<file path="src/rtl/mult_share_arbiter.sv">
// Round-robin arbiter that time-shares a single multiplier among N requesters.
// One operation is in flight at a time. The granted requester's operands are
// frozen into mul_a/mul_b. The multiplier is started with a one-cycle pulse,
// and its ready level is tracked through acknowledge (low) and completion
// (high). The product returns with a one-hot, one-cycle resp_valid pulse.
// A watchdog counter aborts with resp_err if the multiplier stalls.
module mult_share_arbiter #(
    parameter int N       = 4,
    parameter int W       = 64,
    parameter int RW      = 2*W+1,
    parameter int TIMEOUT = 1024,
    localparam int GW     = (N > 1) ? $clog2(N) : 1,
    localparam int CW     = $clog2(TIMEOUT) + 1
) (
    input  logic            clk,
    input  logic            reset,
    input  logic [N-1:0]    req,
    input  logic [N*W-1:0]  a_bus,
    input  logic [N*W-1:0]  b_bus,
    output logic [N-1:0]    resp_valid,
    output logic            resp_err,
    output logic [RW-1:0]   resp_result,
    output logic            busy,
    output logic [GW-1:0]   grant_id,
    output logic [W-1:0]    mul_a,
    output logic [W-1:0]    mul_b,
    output logic            mul_start,
    input  logic            mul_ready,
    input  logic [RW-1:0]   mul_result
);

    typedef enum logic [2:0] {
        S_IDLE      = 3'd0,
        S_ISSUE     = 3'd1,
        S_WAIT_BUSY = 3'd2,
        S_WAIT_DONE = 3'd3,
        S_RESP      = 3'd4
    } state_t;

    state_t          r_state;
    state_t          w_state_nxt;

    logic [GW-1:0]   r_ptr;
    logic [GW-1:0]   r_grant;
    logic [CW-1:0]   r_cnt;
    logic [W-1:0]    r_mul_a;
    logic [W-1:0]    r_mul_b;
    logic            r_mul_start;
    logic [N-1:0]    r_resp_valid;
    logic            r_resp_err;
    logic [RW-1:0]   r_resp_result;

    logic [GW-1:0]   w_pick;
    logic            w_grant_load;
    logic            w_done_ok;
    logic            w_done_err;
    logic            w_in_wait;
    logic            w_cnt_expired;
    logic [GW-1:0]   w_ptr_nxt;

    // First requester at or after the pointer, wrapping modulo N. Scanning
    // from the far end down lets the nearest set bit overwrite the rest.
    function automatic logic [GW-1:0] rr_pick(input logic [N-1:0] r,
                                              input logic [GW-1:0] p);
        logic [GW-1:0] sel;
        int            idx;
        sel = p;
        for (int k = N-1; k >= 0; k--) begin
            idx = (int'(p) + k) % N;
            if (r[idx]) begin
                sel = GW'(idx);
            end
        end
        return sel;
    endfunction

    // One-hot response strobe for the served requester.
    function automatic logic [N-1:0] onehot(input logic [GW-1:0] g);
        logic [N-1:0] v;
        v    = '0;
        v[g] = 1'b1;
        return v;
    endfunction

    assign w_pick        = rr_pick(req, r_ptr);
    assign w_in_wait     = (r_state == S_WAIT_BUSY) || (r_state == S_WAIT_DONE);
    assign w_cnt_expired = (r_cnt == CW'(TIMEOUT-1));
    assign w_ptr_nxt     = (r_grant == GW'(N-1)) ? '0 : r_grant + GW'(1);

    // State register.
    always_ff @(posedge clk) begin
        if (reset) begin
            r_state <= S_IDLE;
        end else begin
            r_state <= w_state_nxt;
        end
    end

    // Next-state decode and the one-cycle event strobes that steer the datapath.
    // In WAIT_BUSY the watchdog wins. In WAIT_DONE a result that is already
    // present is returned even on the last allowed cycle.
    always_comb begin
        w_state_nxt  = r_state;
        w_grant_load = 1'b0;
        w_done_ok    = 1'b0;
        w_done_err   = 1'b0;
        case (r_state)
            S_IDLE: begin
                if (|req) begin
                    w_grant_load = 1'b1;
                    w_state_nxt  = S_ISSUE;
                end
            end
            S_ISSUE: begin
                w_state_nxt = S_WAIT_BUSY;
            end
            S_WAIT_BUSY: begin
                if (w_cnt_expired) begin
                    w_done_err  = 1'b1;
                    w_state_nxt = S_RESP;
                end else if (!mul_ready) begin
                    w_state_nxt = S_WAIT_DONE;
                end
            end
            S_WAIT_DONE: begin
                if (mul_ready) begin
                    w_done_ok   = 1'b1;
                    w_state_nxt = S_RESP;
                end else if (w_cnt_expired) begin
                    w_done_err  = 1'b1;
                    w_state_nxt = S_RESP;
                end
            end
            S_RESP: begin
                w_state_nxt = S_IDLE;
            end
            default: begin
                w_state_nxt = S_IDLE;
            end
        endcase
    end

    // Watchdog counter: cleared at grant, advances only while waiting on the multiplier.
    always_ff @(posedge clk) begin
        if (reset) begin
            r_cnt <= '0;
        end else if (w_grant_load) begin
            r_cnt <= '0;
        end else if (w_in_wait) begin
            r_cnt <= r_cnt + CW'(1);
        end
    end

    // Grant capture: operands and winner index are frozen until the next grant,
    // so later bus activity cannot disturb an operation in flight.
    always_ff @(posedge clk) begin
        if (reset) begin
            r_mul_a <= '0;
            r_mul_b <= '0;
            r_grant <= '0;
        end else if (w_grant_load) begin
            r_mul_a <= a_bus[int'(w_pick)*W +: W];
            r_mul_b <= b_bus[int'(w_pick)*W +: W];
            r_grant <= w_pick;
        end
    end

    // Start pulse: high exactly during the ISSUE cycle.
    always_ff @(posedge clk) begin
        if (reset) begin
            r_mul_start <= 1'b0;
        end else begin
            r_mul_start <= w_grant_load;
        end
    end

    // Response capture. The product is sampled only when completing from WAIT_DONE.
    // An abort returns zero with the error flag set. The strobe lasts one cycle.
    always_ff @(posedge clk) begin
        if (reset) begin
            r_resp_valid  <= '0;
            r_resp_err    <= 1'b0;
            r_resp_result <= '0;
        end else begin
            r_resp_valid <= '0;
            r_resp_err   <= 1'b0;
            if (w_done_ok) begin
                r_resp_valid  <= onehot(r_grant);
                r_resp_result <= mul_result;
            end else if (w_done_err) begin
                r_resp_valid  <= onehot(r_grant);
                r_resp_err    <= 1'b1;
                r_resp_result <= '0;
            end
        end
    end

    // Round-robin pointer: the just-served requester drops to lowest priority.
    always_ff @(posedge clk) begin
        if (reset) begin
            r_ptr <= '0;
        end else if (r_state == S_RESP) begin
            r_ptr <= w_ptr_nxt;
        end
    end

    assign resp_valid  = r_resp_valid;
    assign resp_err    = r_resp_err;
    assign resp_result = r_resp_result;
    assign busy        = (r_state != S_IDLE);
    assign grant_id    = r_grant;
    assign mul_a       = r_mul_a;
    assign mul_b       = r_mul_b;
    assign mul_start   = r_mul_start;

endmodule

</file>
<file path="config.mk">
export PLATFORM = asap7
export DESIGN_NAME = mult_share_arbiter
export DESIGN_NICKNAME = d
export VERILOG_FILES = /design/src/rtl/mult_share_arbiter.sv
export SDC_FILE = /design/constraint.sdc
export NUM_CORES = 1
export LEC_CHECK = 0
export BUFFER_PORTS_ARGS = -buffer_cell BUFx2_ASAP7_75t_R
export CAP_MARGIN = 20
export CORE_AREA = 1.2 1.2 29.9 30.1
export CORNER = WC
export DETAILED_ROUTE_END_ITERATION = 10
export DIE_AREA = 0 0 31.1 31.3
export PLACE_DENSITY_LB_ADDON = 0.15
export REMOVE_ABC_BUFFERS = 1
export SLEW_MARGIN = 30
export SYNTH_ARGS = -nofsm -noshare
export SYNTH_HDL_FRONTEND = slang
export SYNTH_SLANG_ARGS = --single-unit
</file>
<file path="constraint.sdc">
# times in ps, capacitances in fF
create_clock -name clk -period 520 [get_ports clk]
set_input_delay 0 -clock clk [delete_from_list [all_inputs] [get_ports clk]]
set_output_delay 0 -clock clk [all_outputs]
set_load 2 [all_outputs]
</file>
==> impl_metrics.toml, run 1 <==
[synthesis]
ys_warn_count = 1
synth.top_cell.area_share_pct = 37.4
synth.top_cells.by_area = "DFFHQNx1, AND3x1, AO21x1"
synthCells = 1846
synth_largest_area_cell = "DFFHQNx1"
synth_cell_types = 29
synth.avg_cell_area_um2 = 0.119
ys_seq_area_share_pct = 37.4
syn_area_um2 = 219
ys_seq_elements = 281

[clock_network]
cts_tree = "done"
clock_sinks = 281
clk_latency_ps = 128
cts_max_level = 1
root_buffer = "BUFx8"
cts_buffers = 19
clkTransAtPathRegs_ps = 22
max-clock-path-buffers = 3

[setup_path]
path_max_fanout = 33
worstSetupStartpointType = "flop"
crit_path_end_kind = "flop"
required_ps = 639
r2r_cells = 9
cp.arrival_ps = 646
path_class = "reg2reg"

[final_layout]
fin_area_um2 = 393
fin_nets = 4642
final_layout_size_suffix_gt1_share_pct = 65.4
utilization_pct = 47.9
antenna_cells = 0
syn2layout_area_growth_pct = 79.4

[sta]
maxSlewViolCount = 0
whs_ps = -35.9
max_freq_mhz = 1900
fin_crit_sh_pct = 101
layout_setup_ws_ps = -6.55
slew_headroom_pct = 39.3
finalSetupViolCount = 1
hold_violations = 113
rsz0062_at_grt = "yes"
tightest_slew_ps = 194
layout_min_cycle_time_ps = 527
finClkSkew_ps = 11.5

[placement]
gp_congestion = 0.600
placed_cell_area_um2 = 288
dp_worst_setup_slack_ps = 16.0
io_buffers = 913
hpwl_um = 7340

[die]
io-pin-count = 914
die-width_um = 31.1
start_util_pct = 26.7
core_um2 = 819
rows = 106
fp.dieH_um = 31.3
dieArea_um2 = 973

[global_routing]
grt_overflow = 0
grt_pass1_vias = 22500
grt_max_degree = 60
grt_use_total_pct = 11.0
grt_pass1_wl_um = 13200

[min_path]
holdCritPathClass = "in2reg"
min_path_cells = 4

[power_and_ir_drop]
irDropWorstVdd_v = 0.00200
power_density_nw_per_um2 = 4180
power.leakage_nw = 5280

[routing]
finalWirelength_um = 10100
vias = 27200
drc_errors = 0
drt-pass1-iter-count = 4
vias_per_cell = 6.37
drtIter0Drc = 537
routedWlPerCell_um = 2.36
antenna_left = 0

[run]
maxCapViolCount = 0

[outcome]
status = "finished, violations left"
violations = "negative hold slack, negative setup slack"
Yosys cell counts:
cell type  number
OAI21x1         3
AO21x1        259
XNOR2x2         2
OA21x2        132
AOI21x1         1
BUFx4f         10
OR3x1           8
AND2x4          1
NAND3x1         1
NOR2x1        129
INVx1         276
AND2x2          6
OA211x2         3
AO32x1          2
AND4x1          3
OR2x2           4
BUFx3           1
BUFx2         168
XOR2x2          2
NOR3x1          2
AO222x2       128
DFFHQNx1      281
AOI22x1         1
AO22x1          1
NAND2x1       142
OR5x1           2
AND3x1        272
BUFx6f          1
OR4x1           5
power breakdown:
part,leakage [nW],internal [mW],switching (mW)
logic,4390,0.333,0.273
clock network,160,0.232,0.186
registers,737,0.595,0.0172
total,5280,1.16,0.477
cell usage in the layout, fill, tap and decap left out, types with 3 or more instances in the layout:
master / instances
BUFx2: 2253
DFFHQNx1: 281
INVx1: 276
AND3x1: 272
AO21x1: 259
NAND2x1: 141
OA21x2: 132
NOR2x1: 129
AO222x2: 128
BUFx6f: 25
BUFx16f: 18
BUFx3: 11
BUFx10: 10
OR3x1: 8
BUFx5: 8
AND2x2: 6
BUFx4f: 6
OR4x1: 5
OR2x2: 4
BUFx8: 4
OA211x2: 3
AND4x1: 3
OAI21x1: 3
INVx3: 3
layout make-up:
type | count | area [µm²]
tap | 266 | 7.76
fill | 4107 | 426
clock inverter | 3 | 0.219
sequential | 281 | 81.9
clock buffer | 30 | 7.42
timing repair buffer | 2307 | 172
multi-input combinational | 1109 | 111
inverter | 276 | 12.1
critical path, cell delays in order, from the launching register on:
cell and delay [ps]:
DFFHQNx1 98, NOR3x1 31, OR3x1 47, OA21x2 39
BUFx6f 49, BUFx6f 58, AND3x1 45, AO21x1 39
BUFx2 31, AO222x2 58
cells by family after synthesis:
group | after synthesis | share of synthesized area, %
XOR/XNOR | 4 | 0.293
AO/OA/AOI/OAI | 530 | 27.3
flip-flops | 281 | 37.4
AND/OR/NAND/NOR | 575 | 23.2
buffers and inverters | 456 | 11.7
metrics by stage:
step | TNS, ps | instances | power [mW]
final | -6.55 | 4272 | 1.64
after global routing | -19.8 | 4272 | 1.70
after CTS | 0 | 3549 | 1.57
after detailed placement | 0 | 2924 | 1.10
after global placement | 0 | 2924 | 1.10
after floorplan | -417499 | 1666 | 0.941
metal layers:
layer  global-route usage, %  share of wire (%)  wire [µm]  vias up
M1                         -                  -          -    10600
M2                      22.5                 33       3350    13800
M3                      19.6                 44       4460     2288
M4                      7.01                 15       1540      515
M5                      5.24                7.3        740        0
M6                         0                  0          0        0
M7                         0                  0          0        -
state kept, by name, summed over array words and instances (netlist names):
signal	flops
mul_b	64
r_state	3
r_cnt	11
mul_start	1
resp_err	1
r_ptr	2
mul_a	64
resp_valid	4
resp_result	129
grant_id	2
what timing repair did:
action	4_1_cts	5_1_grt
resized for setup	0	12
hold buffers	592	713
hold endpoints to repair	262	150
setup buffers	0	4
setup endpoints to repair	0	100
path summary, 6_finish.rpt:
check | startpoint | endpoint | slack, ps
max reg2reg | r_ptr[0] | mul_b[26] | -7
min | a_bus[255] | mul_a[63] | -36
max | r_ptr[0] | mul_b[26] | -7
min reg2reg | grant_id[1] | resp_valid[1] | 98
(Power assumes the default switching activity.)
==> inputs of run 2 (changes only) <==
--- a/config.mk
+++ b/config.mk
@@ -5,12 +5,13 @@
 export SDC_FILE = /design/constraint.sdc
 export NUM_CORES = 1
 export LEC_CHECK = 0
+export ABC_AREA = 1
 export BUFFER_PORTS_ARGS = -buffer_cell BUFx2_ASAP7_75t_R
 export CAP_MARGIN = 20
-export CORE_AREA = 1.2 1.2 29.9 30.1
+export CORE_AREA = 1.2 1.2 30.1 30.3
 export CORNER = WC
 export DETAILED_ROUTE_END_ITERATION = 10
-export DIE_AREA = 0 0 31.1 31.3
+export DIE_AREA = 0 0 31.3 31.5
 export PLACE_DENSITY_LB_ADDON = 0.15
 export REMOVE_ABC_BUFFERS = 1
 export SLEW_MARGIN = 30
==> run 2 against run 1 <==
The run still ends with negative hold slack, negative setup slack unresolved. Sequential share of layout area fell by 4.5 points. Clock skew barely moved. Clock-buffer cell count rose by 1. Wire length rose by 19%. Die area rose by 1.3%. Fmax fell by 3.7%. Global-route usage rose by 1.8 points. Non-clock buffer count rose by 458. Synthesized cell count rose by 38%. Final cell count rose by 27%. Via count rose by 24%. Flip-flop and latch count did not move.
==> impl_metrics.toml, run 2 <==
[synthesis]
synth_largest_area_cell = "DFFHQNx1"
synth.top_cells.by_area = "DFFHQNx1, OAI21x1, AOI21x1"
synth.top_cell.area_share_pct = 28.9
yosysMostFrequentCell = "INVx1"
synthCells = 2547
synth_commonest_cells = "INVx1, OAI21x1, DFFHQNx1, AND2x2, AOI21x1"
async_flop_share_pct = 0
synth_cell_types = 30
syn_area_um2 = 284
ys_seq_elements = 281
ys_seq_area_share_pct = 28.9
ys_warn_count = 1
synth_ff_type = "DFFHQNx1"
synth.avg_cell_area_um2 = 0.111

[setup_path]
path_class = "reg2reg"
crit_path_end_kind = "flop"
required_ps = 629
cp-startpoint = "r_ptr[0]"
crit_path_cell_trace = "BUFx6f -> NAND2x2 -> OAI21x1 -> BUFx3 -> NOR2x1 -> OAI21x1 -> BUFx3 -> AO21x2 -> BUFx6f -> BUFx12f -> AOI21x1 -> NOR3x1 -> OAI21x1"
cpMostUsedCell = "OAI21x1"
worstSetupStartpointType = "flop"
r2r_start = "r_ptr[0]"
cp_slowest_cell = "DFFHQNx1"
rrSetupSlack_ps = -27
path_max_fanout = 14
slowest_delay_ps = 93
cp.arrival_ps = 656

[routing]
vias = 33900
vias_per_cell = 6.24
finalWirelength_um = 12000
drtIter0Drc = 366
drc_errors = 0
routedWlPerCell_um = 2.22
drt-pass1-iter-count = 5
antenna_left = 0

[global_routing]
grt_overflow = 0
m3_usage_pct = 24.4
grt_pass1_wl_um = 15900
grt_pass1_vias = 28100
grt_max_degree = 79
busiest_layer = "M2"
use_m4_pct = 6.33
grt_use_total_pct = 12.8
m2_usage_pct = 27.3

[power_and_ir_drop]
power_density_nw_per_um2 = 5080
irDropWorstVdd_v = 0.00233
p_int_mw = 1.58
p_comb_share_pct = 53.0
seqPwrFrac_pct = 29.1
p_clk_share_pct = 17.8
power.leakage_nw = 6930
switchingPower_uw = 963
swShare_pct = 37.8

[sta]
whs_ps = -67.7
hold_violations = 128
slew_headroom_pct = 40.2
max_freq_mhz = 1830
finalSetupViolCount = 128
finClkSkew_ps = 11.5
layout_setup_ws_ps = -27.0
maxSlewViolCount = 0
fin_crit_sh_pct = 105
rsz0062_at_grt = "yes"
layout_min_cycle_time_ps = 547
tightest_slew_ps = 191

[die]
dieArea_um2 = 986
start_util_pct = 34.1
die-width_um = 31.3
rows = 107
io-pin-count = 914
core_um2 = 833
fp.dieH_um = 31.5

[min_path]
holdCritPathClass = "in2reg"
holdCritStartpoint = "b_bus[210]"

[final_layout]
regArea_um2 = 81.9
antenna_cells = 0
fin_area_um2 = 501
multi_input_area_um2 = 158
largest_register_ffs = 129
final_layout_size_suffix_gt1_share_pct = 59.9
fillers = 3885
instances_no_fill = 5424
final_common_cell = "BUFx2"
syn2layout_area_growth_pct = 76.7
fin_nets = 5791
final_cell_mix = "BUFx2, INVx1, OAI21x1"

[placement]
gp_congestion = 0.595
io_buffers = 913
hpwl_um = 8520
dp.cells = 3706
placed_cell_area_um2 = 362

[outcome]
violations = "negative hold slack, negative setup slack"
status = "finished, violations left"

[clock_network]
clk_latency_ps = 131
cts_tree = "done"
cts_buffers = 20
cts_max_level = 1
max-clock-path-buffers = 3
root_buffer = "BUFx8"
clkTransAtPathRegs_ps = 23
clock_sinks = 281

[run]
maxCapViolCount = 0
==> run 2: cell types whose count changed in the layout (fill, tap and decap cells not counted), sizes merged, moves of 128 or more <==
cell and change:
AO22 +128, AO222 -128, AND2 +257, BUF +459
OAI21 +390, INV +403, AND3 -252, AOI21 +259
AO21 -255
==> run 2: cells by family (layout without fill, tap and decap cells) <==
| group | Yosys count | count (layout) | share of synthesized area [%] |
|---|---|---|---|
| buf+inv | 870 | 3479 | 15.7 |
| compound gates | 800 | 800 | 33.6 |
| simple gates | 594 | 594 | 21.7 |
| flops | 281 | 281 | 28.9 |
| xor+xnor | 2 | 2 | 0.113 |
==> run 2: final timing paths <==
check	end	depth (start not counted)
worst max-delay path	mul_b[22]	13
worst min-delay path	mul_b[18]	5
worst max register to register	mul_b[22]	13
worst min register to register	r_cnt[1]	1
==> run 2: power groups by stage <==
stage / clock [mW] / combinational [mW] / sequential [mW]
after detailed placement: 0 / 1.10 / 0.759
after global placement: 0 / 1.10 / 0.759
final: 0.454 / 1.35 / 0.742
after CTS: 0.461 / 1.21 / 0.741
after floorplan: 0 / 0.995 / 0.704
after global routing: 0.476 / 1.41 / 0.746
==> run 2: cell type report <==
class	count	area share [%]
Clock inverter	4	0.119
Tap cell	268	1.56
Sequential cell	281	16.3
Clock buffer	31	1.59
Timing Repair Buffer	2765	42.9
Multi-Input combinational cell	1396	31.5
Inverter	679	5.94
==> run 2: routing by layer <==
| layer | routed length (µm) | vias up | share of wire, % |
|---|---|---|---|
| M7 | 0 | - | 0 |
| M6 | 12 | 0 | 0.10 |
| M5 | 668 | 6 | 5.5 |
| M4 | 1780 | 560 | 15 |
| M3 | 5680 | 2707 | 47 |
| M2 | 3890 | 17500 | 32 |
| M1 | - | 13100 | - |
==> run 2: repair_timing <==
| action | CTS | global route |
|---|---|---|
| resized for setup | 55 | 88 |
| hold buffers | 752 | 905 |
| gates cloned | 3 | 10 |
| setup buffers | 2 | 11 |
| pin swaps | 2 | 49 |
| endpoints found under the setup margin | 129 | 177 |
| hold endpoints to repair | 271 | 132 |
==> run 2: worst max-delay path, delay by kind of cell (launching register included) <==
family                 cells  cell delay [ps]
AO/OA/AOI/OAI              5              154
buffers and inverters      5              201
flip-flops                 1               93
AND/OR/NAND/NOR            3               68
==> run 2: metrics by stage <==
stage / utilization (%) / worst slack (ps) / setup TNS (ps) / power (mW)
after CTS: 51.5 / -21.3 / -1819 / 2.42
after global routing: 60.2 / -47.3 / -4419 / 2.63
after floorplan: - / -1837 / -340299 / 1.70
final: 60.2 / -27.0 / -1689 / 2.55
after global placement: 43.5 / -19.8 / -1449 / 1.86
after detailed placement: 43.5 / -25.3 / -2201 / 1.86
==> inputs of run 3 (changes only) <==
--- a/config.mk
+++ b/config.mk
@@ -13,7 +13,6 @@
 export DETAILED_ROUTE_END_ITERATION = 10
 export DIE_AREA = 0 0 31.3 31.5
 export PLACE_DENSITY_LB_ADDON = 0.15
-export REMOVE_ABC_BUFFERS = 1
 export SLEW_MARGIN = 30
 export SYNTH_ARGS = -nofsm -noshare
 export SYNTH_HDL_FRONTEND = slang
==> run 3 against run 2 <==
The run still ends with negative hold slack, negative setup slack unresolved. Global-route usage barely moved. Highest routed layer is now M7. Final cell count shrank 0.63%. Sequential power is essentially flat. Utilization decreased by 0.46 points. Sequential share of layout area increased by 0.13 points.
==> impl_metrics.toml, run 3 (synthesis results as in run 2) <==
[setup_path]
reg2reg_to = "mul_b[56]"
cp.depth = 11
cp_slowest_cell = "DFFHQNx1"
cp-startpoint = "r_ptr[0]"
r2r_start = "r_ptr[0]"
path_buf_inv = 4
critPathTopFamily = "buffers and inverters"
r2r_cells = 11
crit_end = "mul_b[56]"
required_ps = 633
cp.arrival_ps = 670
worstSetupStartpointType = "flop"
cpMostUsedCell = "BUFx3"
slowest_delay_ps = 87
crit_path_cell_trace = "BUFx3 -> XNOR2x2 -> BUFx3 -> NOR2x1 -> OAI21x1 -> BUFx3 -> AO21x2 -> BUFx16f -> AOI21x1 -> NOR3x1 -> OAI21x1"
crit_path_end_kind = "flop"
path_max_fanout = 34
path_class = "reg2reg"
rrSetupSlack_ps = -37

[routing]
wl_m2_um = 3780
finalWirelength_um = 11800
wl_m3_um = 5700
drt-pass1-iter-count = 4
highest_layer = "M7"
drtIter0Drc = 402
vias_per_cell = 6.17
drc_errors = 0
vias = 33300
routedWlPerCell_um = 2.19
antenna_left = 0
wl_m4_um = 1590

[die]
die-width_um = 31.3
io-pin-count = 914
dieArea_um2 = 986
core_um2 = 833
start_util_pct = 34.1
fp.dieH_um = 31.5
rows = 107

[outcome]
violations = "negative hold slack, negative setup slack"
status = "finished, violations left"

[power_and_ir_drop]
power.leakage_nw = 6890
total_power_mw = 2.55
power_density_nw_per_um2 = 5120
irDropWorstVdd_v = 0.00216

[final_layout]
fin_nets = 5756
antenna_cells = 0
fillers = 3959
syn2layout_area_growth_pct = 75.4
final_layout_size_suffix_gt1_share_pct = 59.5
instances_no_fill = 5390
final_cell_mix = "BUFx2, INVx1, OAI21x1"
final_common_cell = "BUFx2"
largest_register_ffs = 129

[clock_network]
clkTransAtPathRegs_ps = 23
cts_tree = "done"
clock_sinks = 281
cts_max_level = 1
cts_buffers = 20
root_buffer = "BUFx8"
max-clock-path-buffers = 3
clk_latency_ps = 133

[sta]
layout_min_cycle_time_ps = 557
fin_crit_sh_pct = 107
maxSlewViolCount = 0
finalSetupViolCount = 118
slew_headroom_pct = 50.8
finClkSkew_ps = 12.8
layout_setup_ws_ps = -36.8
rsz0062_at_grt = "yes"
whs_ps = -66.2
tightest_slew_ps = 157
max_freq_mhz = 1800
hold_violations = 128

[placement]
dp_worst_setup_slack_ps = -33.6
io_buffers = 913
hpwl_um = 8350
gp_congestion = 0.621
dp.cells = 3684

[global_routing]
grt_overflow = 0
grt_pass1_wl_um = 15800
grt_pass1_vias = 28200
grt_max_degree = 80
grt_use_total_pct = 12.8

[synthesis]
syn_nets = 3195

[run]
maxCapViolCount = 0

[min_path]
holdCritPathClass = "in2reg"
[run 3: changes by cell type in the layout (fill, tap and decap cells not counted), moves of 5 or more]
cell | before | now
AND2x2 | 259 | 251
AND2x4 | 5 | 13
BUFx12f | 39 | 21
BUFx2 | 2615 | 2593
BUFx3 | 31 | 38
BUFx4f | 11 | 3
BUFx5 | 7 | 2
BUFx6f | 61 | 67
[run 3: worst min path at each step]
stage	from	to	slack [ps]	depth (start not counted)
3_3_place_gp	reset	r_state[1]	45	2
3_5_place_dp	reset	r_state[1]	46	2
2_1_floorplan	reset	r_state[1]	-6	1
4_1_cts	a_bus[219]	mul_a[27]	-82	5
6_report	a_bus[232]	mul_a[40]	-66	5
5_1_grt	b_bus[112]	mul_b[48]	-73	4
[run 3: timing repair]
action | 4_1_cts | 5_1_grt
cloned | 3 | 2
pin swaps | 14 | 22
gates resized for setup | 78 | 36
hold endpoints to repair | 271 | 136
hold buffers | 750 | 900
setup buffers | 12 | 3
endpoints found under the setup margin | 128 | 216
[run 3: power breakdown]
part | internal (mW) | switching (mW) | total (mW)
clock | 0.272 | 0.206 | 0.479
sequential | 0.709 | 0.0319 | 0.742
combinational | 0.598 | 0.722 | 1.33
total | 1.58 | 0.960 | 2.55
[run 3: through the flow]
step,TNS (ps),utilization (%),hold WS (ps),cell area [µm²]
floorplan,0,-,-6.21,284
global placement,-2398,43.2,45.3,360
detailed placement,-3032,43.3,45.8,361
CTS,-1177,51.6,-81.8,430
global route,-3588,59.7,-72.9,497
finish,-1656,59.7,-66.2,497
[run 3: layer usage]
| layer | global-route usage [%] | up-vias |
|---|---|---|
| M7 | 0 | - |
| M6 | 0 | 2 |
| M5 | 4.33 | 12 |
| M4 | 5.40 | 635 |
| M3 | 25.7 | 2444 |
| M2 | 26.8 | 17200 |
| M1 | - | 13000 |
[run 3: area by class of cell]
class                           instances  area [µm²]  area share [%]
Timing Repair Buffer                 2730         210            42.3
Multi-Input combinational cell       1396         158            31.8
Sequential cell                       281        81.9            16.5
Inverter                              679        29.8            5.98
Clock buffer                           31        8.35            1.68
Tap cell                              268        7.81            1.57
Clock inverter                          5        1.28           0.258
[run 3: worst reg2reg max path, delay by kind of cell, from the launching register on]
kind,cells,stage delay (ps)
AO/OA/AOI/OAI,4,176
XOR/XNOR,1,64
buffers and inverters,4,157
flip-flops,1,87
AND/OR/NAND/NOR,2,54
